--- src/rtl/alu_sequencer.sv ---
// Multi-cycle controller for the 4-bit combinational ALU: register file, command handshake,
// repeat/feedback sequencing. Optional result-zero flag built when ALU_SEQ_ZFLAG_EN is defined.
module alu_sequencer #(
    parameter int N = 4
) (
    input  logic         clk,
    input  logic         rst,
    input  logic         cmd_valid,
    output logic         cmd_ready,
    input  logic [2:0]   cmd_mode,
    input  logic [1:0]   cmd_dst,
    input  logic [1:0]   cmd_srca,
    input  logic [1:0]   cmd_srcb,
    input  logic [3:0]   cmd_count,
    input  logic         ld_en,
    input  logic [1:0]   ld_addr,
    input  logic [N-1:0] ld_data,
    input  logic [1:0]   rd_addr,
    output logic [N-1:0] rd_data,
    output logic [N-1:0] alu_a,
    output logic [N-1:0] alu_b,
    output logic [2:0]   alu_mode,
    input  logic [N-1:0] alu_result,
    output logic         busy,
    output logic         done,
    output logic         zero
);

    typedef enum logic [1:0] {
        ST_IDLE = 2'd0,
        ST_OPER = 2'd1,
        ST_WB   = 2'd2,
        ST_DONE = 2'd3
    } state_t;

    state_t         state_q, state_d;
    logic [N-1:0]   regs_q [4];
    logic [N-1:0]   regs_d [4];
    logic [2:0]     mode_q, mode_d;
    logic [1:0]     dst_q, dst_d;
    logic [1:0]     srca_q, srca_d;
    logic [1:0]     srcb_q, srcb_d;
    logic [3:0]     count_q, count_d;
    logic           first_q, first_d;
    logic [N-1:0]   alu_a_q, alu_a_d;
    logic [N-1:0]   alu_b_q, alu_b_d;
    logic [2:0]     alu_mode_q, alu_mode_d;
`ifdef ALU_SEQ_ZFLAG_EN
    logic           zero_q, zero_d;
`endif

    // Ready is masked by rst so no command can be accepted while reset is being applied.
    assign cmd_ready = (state_q == ST_IDLE) && !rst;
    assign busy      = (state_q != ST_IDLE);
    assign done      = (state_q == ST_DONE);
    assign rd_data   = regs_q[rd_addr];
    assign alu_a     = alu_a_q;
    assign alu_b     = alu_b_q;
    assign alu_mode  = alu_mode_q;
`ifdef ALU_SEQ_ZFLAG_EN
    assign zero      = zero_q;
`else
    assign zero      = 1'b0;
`endif

    // Next-state and datapath computation for the sequencer.
    always_comb begin
        state_d    = state_q;
        regs_d     = regs_q;
        mode_d     = mode_q;
        dst_d      = dst_q;
        srca_d     = srca_q;
        srcb_d     = srcb_q;
        count_d    = count_q;
        first_d    = first_q;
        alu_a_d    = alu_a_q;
        alu_b_d    = alu_b_q;
        alu_mode_d = alu_mode_q;
`ifdef ALU_SEQ_ZFLAG_EN
        zero_d     = zero_q;
`endif
        case (state_q)
            ST_IDLE: begin
                // A same-cycle load lands before OPER reads the register file.
                if (ld_en) begin
                    regs_d[ld_addr] = ld_data;
                end else begin
                    regs_d[ld_addr] = regs_q[ld_addr];
                end
                if (cmd_valid) begin
                    mode_d  = cmd_mode;
                    dst_d   = cmd_dst;
                    srca_d  = cmd_srca;
                    srcb_d  = cmd_srcb;
                    count_d = cmd_count;
                    first_d = 1'b1;
                    state_d = ST_OPER;
                end else begin
                    state_d = ST_IDLE;
                end
            end
            ST_OPER: begin
                // Later iterations feed the previous result back as operand A.
                alu_a_d    = first_q ? regs_q[srca_q] : regs_q[dst_q];
                alu_b_d    = regs_q[srcb_q];
                alu_mode_d = mode_q;
                state_d    = ST_WB;
            end
            ST_WB: begin
                regs_d[dst_q] = alu_result;
                first_d       = 1'b0;
`ifdef ALU_SEQ_ZFLAG_EN
                zero_d        = (alu_result == {N{1'b0}});
`endif
                if (count_q == 4'd0) begin
                    state_d = ST_DONE;
                end else begin
                    count_d = count_q - 4'd1;
                    state_d = ST_OPER;
                end
            end
            ST_DONE: begin
                state_d = ST_IDLE;
            end
            default: begin
                state_d = ST_IDLE;
            end
        endcase
    end

    // State and datapath registers with synchronous reset.
    always_ff @(posedge clk) begin
        if (rst) begin
            state_q    <= ST_IDLE;
            for (int i = 0; i < 4; i++) begin
                regs_q[i] <= {N{1'b0}};
            end
            mode_q     <= 3'd0;
            dst_q      <= 2'd0;
            srca_q     <= 2'd0;
            srcb_q     <= 2'd0;
            count_q    <= 4'd0;
            first_q    <= 1'b0;
            alu_a_q    <= {N{1'b0}};
            alu_b_q    <= {N{1'b0}};
            alu_mode_q <= 3'd0;
`ifdef ALU_SEQ_ZFLAG_EN
            zero_q     <= 1'b0;
`endif
        end else begin
            state_q    <= state_d;
            regs_q     <= regs_d;
            mode_q     <= mode_d;
            dst_q      <= dst_d;
            srca_q     <= srca_d;
            srcb_q     <= srcb_d;
            count_q    <= count_d;
            first_q    <= first_d;
            alu_a_q    <= alu_a_d;
            alu_b_q    <= alu_b_d;
            alu_mode_q <= alu_mode_d;
`ifdef ALU_SEQ_ZFLAG_EN
            zero_q     <= zero_d;
`endif
        end
    end

endmodule

--- config.mk ---
export PLATFORM = ihp-sg13g2
export DESIGN_NAME = alu_sequencer
export DESIGN_NICKNAME = d
export VERILOG_FILES = /design/src/rtl/alu_sequencer.sv
export SDC_FILE = /design/constraint.sdc
export NUM_CORES = 1
export LEC_CHECK = 0
export BUFFER_PORTS_ARGS = -buffer_cell sg13g2_buf_2
export CORE_MARGIN = 20
export CORE_UTILIZATION = 30
export CTS_BUF_LIST = sg13g2_buf_8
export CTS_CLUSTER_DIAMETER = 200
export DETAILED_ROUTE_END_ITERATION = 10
export GPL_TIMING_DRIVEN = 0
export PLACE_DENSITY = 0.52
export SKIP_LAST_GASP = 1
export SLEW_MARGIN = 20
export SYNTH_ARGS = -nofsm -noshare
export SYNTH_HDL_FRONTEND = slang
export SYNTH_SLANG_ARGS = --single-unit
--- constraint.sdc ---
create_clock -name clk -period 1.03 [get_ports clk]
set_input_delay 0.0515 -clock clk [delete_from_list [all_inputs] [get_ports clk]]
set_output_delay 0.0515 -clock clk [all_outputs]
set_load 0.02 [all_outputs]
# Word level (Yosys, flattened, before mapping)
# Cells that the tools add are included.
word_totals:
  register_bits: 43
  inputBits: 29
  out_inout_bits: 19
  wordCells: 76
op_classes:
  addsub: 1
  magnitude_cmp: 7
  eq_ne: 5
  muxes: 33
  bitwise_logic: 5
  n_reduce_logical: 11
ops:
  columns: ["op", "count"]
  rows:
  - ["4-bit 2-to-1 mux", 15]
  - ["16-bit bitwise mux", 3]
  - ["4-bit binary-select mux with 2-bit select", 5]
  - ["16-bit case mux with 2 select lines", 1]
  - ["4-bit demux with 2-bit select", 2]
  - ["16-bit 2-to-1 mux", 1]
  - ["3-bit greater-or-equal comparator (second input constant)", 5]
  - ["2-bit NOT with 3-bit output", 5]
  - ["2-bit case mux with 4 select lines", 1]
  - ["4-bit case mux with 2 select lines", 1]
  - ["3-bit by 1-bit less-than comparator with 1-bit output (second input constant)", 2]
  - ["2-bit equality test (second input constant)", 2]
  - ["4-bit zero test", 1]
  - ["2-bit != test (second input constant)", 2]
  - ["2-bit AND reduction", 2]
  - ["2-bit nonzero test", 2]
  - ["4-bit by 1-bit subtractor with 4-bit output (second input constant)", 1]
  - ["1-bit logical AND", 3]
  - ["3-bit AND reduction", 1]
  - ["2-bit by 1-bit equality test with 1-bit output (second input constant)", 1]
  - ["2-bit zero test", 1]
  - ["1-bit 2-to-1 mux", 2]
  - ["2-bit 2-to-1 mux", 1]
  - ["1-bit case mux with 2 select lines", 1]
  - ["1-bit zero test", 1]

# Depth between registers and ports, before layout
depth:
  depth_word: 8
  depth_mapped: 7

# Least setup slack after synthesis
# No wires, ideal clock.
synth_timing:
  path_kind: "flip-flop to flip-flop"
  startpoint: "reg state_q[1]"
  endpoint: "reg regs_q[10] (netlist name)"
  setup_time_ps: 128
  arrival_time_ps: 823
  t_required_ps: 902
  setup_slack_ps: 78
  path_stages_with_launch: 6
  n_path_buf: 1
  period_less_slack_ps: 952
  path_cell_list: "dfrbpq_1 buf_8 nor3_1 and2_1 nand2_1 o21ai_1"
synth_via:
  elab_chain_cells: 2
synth_lines:
  columns: ["element", "line_no", "text"]
  rows:
  - ["start, declared", "36", "state_t state_q, state_d;"]
  - ["start signal, assigned", "151", "state_q <= state_d;"]
  - ["2-bit equality test or 2-bit zero test (tied branches)", "82", "case (state_q)"]
  - ["16-bit case mux with 2 select lines or 2-bit nonzero test (tied branches)", null, null]
  - ["end signal, assigned by index", "136", "regs_q[i] <= {N{1'b0}};"]
  - ["end signal, assigned", "152", "regs_q <= regs_d;"]
  - ["end, declared", "37", "logic [N-1:0] regs_q [4];"]
# Several ways; a longest one is shown, not always the timed one.
# A chain may end at the register's enable or synchronous reset.

# Final worst setup path
layout_timing:
  startpoint: "reg state_q[0]"
  endpoint: "reg regs_q[11] (netlist name)"
# Same word-level chain as after synthesis.

==> impl_table.tex <==
\begin{tabular}{lr}
\hline
Metric & Value \\
\hline
\multicolumn{2}{l}{\textbf{Status}} \\
\quad Status & complete, no violations \\
\multicolumn{2}{l}{\textbf{Route}} \\
\quad Metal3 routed WL & 5420 um \\
\quad Post-detailed-route count of antenna-violating nets & 0 \\
\quad Detailed-route wire length per cell & 27.3 um \\
\quad WL Metal4 & 265 um \\
\quad DRC violations left & 0 \\
\quad Wirelength, routed & 11600 um \\
\quad Metal2 Routed Length & 5880 um \\
\quad First-pass iteration count of the detailed router & 5 \\
\quad Via count & about 2500 \\
\quad Highest routed layer & Metal5 \\
\quad Detailed router's first-iteration violation count & 160 \\
\quad Vias per std cell & 5.85 \\
\multicolumn{2}{l}{\textbf{Yosys}} \\
\quad Library cells used by synthesis & 33 \\
\quad Dominant synthesized flop cell & sg13g2\_dfrbpq\_1 \\
\quad Number of standard cells after synthesis & just under 300 \\
\quad Most frequently used cell type in the post-synthesis netlist & sg13g2\_nand2\_1 \\
\quad Post-Syn Area & roughly 0.0048 sq mm \\
\quad Most area-consuming cells after synthesis & sg13g2\_dfrbpq\_1 44\%, sg13g2\_mux4\_1 9.5\%, sg13g2\_a21oi\_1 7.0\%, sg13g2\_nand2\_1 6.8\%, sg13g2\_a22oi\_1 4.3\% \\
\quad Cell taking the most area after synthesis & sg13g2\_dfrbpq\_1 \\
\quad Warning count from the yosys run & 1 \\
\quad Most frequent cells after synthesis & 45 x sg13g2\_nand2\_1, 43 x sg13g2\_dfrbpq\_1, 37 x sg13g2\_a21oi\_1 \\
\quad Top-area cell type share of the netlist area & 0.437 \\
\quad Syn avg cell area & between 15 and 20 sq um \\
\quad Sequential element share of the synthesized area & 0.437 \\
\quad Flip-flop and latch count after synthesis & 43 \\
\multicolumn{2}{l}{\textbf{Layout}} \\
\quad Non-filler instance count after layout & roughly 430 \\
\quad Antenna diode instance count & 0 \\
\quad Final std cell area, no fill & 0.00618 sq mm \\
\quad Fraction of layout instances using a drive strength above 1 & 0.226 \\
\quad Layout net count & roughly 450 \\
\quad Area growth from synthesis to final layout & 28.2\% \\
\multicolumn{2}{l}{\textbf{Floorplanning}} \\
\quad Die area & approximately 0.028 sq mm \\
\quad Tapcell Cnt & 0 \\
\quad Core region area & about 0.015 sq mm \\
\quad Standard-cell row count & 32 \\
\quad Chip Width & between 150 and 200 um \\
\quad Starting density of the core & 0.316 \\
\quad Number of placed I/O pins & between 40 and 50 \\
\quad Die span in y & $\sim$170 um \\
\multicolumn{2}{l}{\textbf{Timing}} \\
\quad Count of final max-slew check failures & 0 \\
\quad Final clock skew & $\sim$0.0023 ns \\
\quad Hold WS & between 0.04 and 0.05 ns \\
\quad Post-route minimum period & between 1 and 1.5 ns \\
\quad Fmax & 977 MHz \\
\quad Final critical-path setup slack & between 0.006 and 0.007 ns \\
\quad Max transition margin & 0.896 \\
\quad Final-layout setup total negative slack & 0 ns \\
\quad Period utilisation layout & 0.994 \\
\quad Final number of setup-violating endpoints & 0 \\
\quad Final hold violation count & 0 \\
\quad Transition time at the pin with the least slew margin & 0.260 ns \\
\quad Max-fanout violation count & 0 \\
\quad Unrepaired setup endpoints after global routing & yes \\
\multicolumn{2}{l}{\textbf{Critical path}} \\
\quad Path type of the worst setup path & flop to flop \\
\quad Setup crit end & regs\_q[11]\$\_SDFFE\_PP0P\_ \\
\quad CP arrival & roughly 1.1 ns \\
\quad Element type at the critical path start & flop \\
\quad Critical R2R Capture & regs\_q[11]\$\_SDFFE\_PP0P\_ \\
\quad Source of the worst register-to-register timing path & state\_q[0]\$\_SDFF\_PP0\_ \\
\quad Critical Path Fanout Max & 4 \\
\quad CP required & around 1.1 ns \\
\quad Kind of end point of the critical path & flop \\
\quad Slack of the worst reg-to-reg path & around 0.0065 ns \\
\quad Startpoint of the worst setup timing path & state\_q[0]\$\_SDFF\_PP0\_ \\
\quad Count of cells along the worst register-to-register path & 6 \\
\multicolumn{2}{l}{\textbf{CTS}} \\
\quad TritonCTS clock tree & built \\
\quad Root buffer cell & sg13g2\_buf\_8 \\
\quad Cts bufs inserted & 9 \\
\quad Worst-Skew Late Latency & $\sim$0.18 ns \\
\quad CTS sink cnt & 43 \\
\quad Clock H-tree levels & 3 \\
\quad Clock-pin slew on the worst setup and hold paths & approximately 0.030 ns \\
\quad Deepest clock path buffer count & 2 \\
\quad Cts hold-fix bufs & 0 \\
\multicolumn{2}{l}{\textbf{Place}} \\
\quad Buffers added on ports & 43 \\
\quad Placed Cells incl. Taps & $\sim$400 \\
\quad Final RePlAce weighted congestion & between 0.5 and 0.6 \\
\quad Worst slack after detailed placement & -0.218 ns \\
\quad Instance area at placement & between 0.005 and 0.006 sq mm \\
\quad HPWL after detailed placement & just over 9000 um \\
\multicolumn{2}{l}{\textbf{Pwr}} \\
\quad Maximum resistive drop on vdd & around 0.015 V \\
\quad Power per unit of standard cell area & $\sim$700 mW/mm\^{}2 \\
\quad Leakage & between 0.5 and 0.6 uW \\
\multicolumn{2}{l}{\textbf{Min path}} \\
\quad Worst min-delay path category & input pin to flop \\
\quad Hold Path Depth & 2 \\
\quad Min-delay src & rst \\
\multicolumn{2}{l}{\textbf{Global route}} \\
\quad Remaining global-route overflow & 0 \\
\quad Overall track demand over capacity in global routing & 0.0579 \\
\quad First-pass GRT wire length & $\sim$18000 um \\
\quad Number of antenna violations at the first check in global routing & 0 \\
\quad Number of global-route vias before repair & $\sim$2600 \\
\quad Largest net degree at the start of global routing & 9 \\
\multicolumn{2}{l}{\textbf{Job}} \\
\quad Max Cap Viol & 0 \\
\hline
\end{tabular}
-- per-layer routing --
layer | vias to the layer above | track usage
Metal5 | - | 0
Metal4 | 2 | 0.000806
Metal3 | 59 | 0.0985
Metal2 | 1104 | 0.136
Metal1 | 1320 | -
-- power by group --
group	switching [uW]	internal, uW
sequential	78.6	2400
combinational	352	363
clock	451	656
-- through the flow --
stage,utilization,total power (uW)
after floorplan,-,2910
after global placement,0.361,3100
after detailed placement,0.368,3120
after CTS,0.396,4300
after global routing,0.404,4500
final,0.404,4300
-- cells in the final DEF, fill, tap and decap left out, drive strengths merged, types with 4 or more instances in the layout --
cell	Yosys	routed
inv	9	14
buf	21	105
nor2	10	10
or2	10	10
mux4	12	12
nor2b	12	12
o21ai	20	20
a21oi	38	38
dfrbpq	43	43
nand2	45	45
a221oi	4	4
nor3	14	14
nor4	5	5
tiehi	1	43
and2	6	6
nand2b	7	7
a22oi	19	19
mux2	7	7
-- cells by family (layout without fill, tap and decap cells) --
logic type | count (synthesis) | after routing | share of synthesized area
mux | 19 | 19 | 0.121
other cells | 2 | 44 | 0.00301
flops | 43 | 43 | 0.437
compound gates | 82 | 82 | 0.168
buf+inv | 30 | 119 | 0.0550
simple gates | 118 | 118 | 0.216
-- area by class of cell --
class	count	area, sq um
Fill cell	994	9090
Multi-Input combinational cell	219	2470
Sequential cell	43	2110
Timing Repair Buffer	77	764
Tie cell	44	319
Buffer	19	221
Clock buffer	9	212
Inverter	9	50.8
Clock inverter	5	27.2
-- state kept, by name, indices dropped and copies added, names as in the netlist --
| signal | count |
|---|---|
| regs_q | 16 |
| alu_a | 4 |
| alu_b | 4 |
| count_q | 4 |
| alu_mode | 3 |
| mode_q | 3 |
| dst_q | 2 |
| srca_q | 2 |
| srcb_q | 2 |
| state_q | 2 |
| first_q | 1 |
-- how the worst min path moves through the flow --
stage | end | slack, ns
6_report | alu_a[3]$_SDFFE_PP0P_ | 0.04
3_5_place_dp | alu_a[3]$_SDFFE_PP0P_ | 0.23
5_1_grt | mode_q[0]$_SDFFE_PP0P_ | 0.04
2_1_floorplan | dst_q[0]$_SDFFE_PP0P_ | 0.16
4_1_cts | mode_q[1]$_SDFFE_PP0P_ | 0.04
3_3_place_gp | mode_q[2]$_SDFFE_PP0P_ | 0.23
-- critical path, stage by stage, from the launching register on --
cell and delay [ns]:
sg13g2_dfrbpq_2 0.21, sg13g2_nand2b_2 0.13, sg13g2_buf_2 0.08, sg13g2_nor3_2 0.16, sg13g2_buf_2 0.14, sg13g2_a22oi_1 0.07, sg13g2_o21ai_1 0.11
-- repair_timing --
item | 4_1_cts | 5_1_grt
cloned | 0 | 0
setup endpoints to repair | 37 | 40
pin swaps | 6 | 15
setup buffers | 11 | 9
resized for setup | 16 | 26
Note: power is estimated with default switching activity, not from simulation.
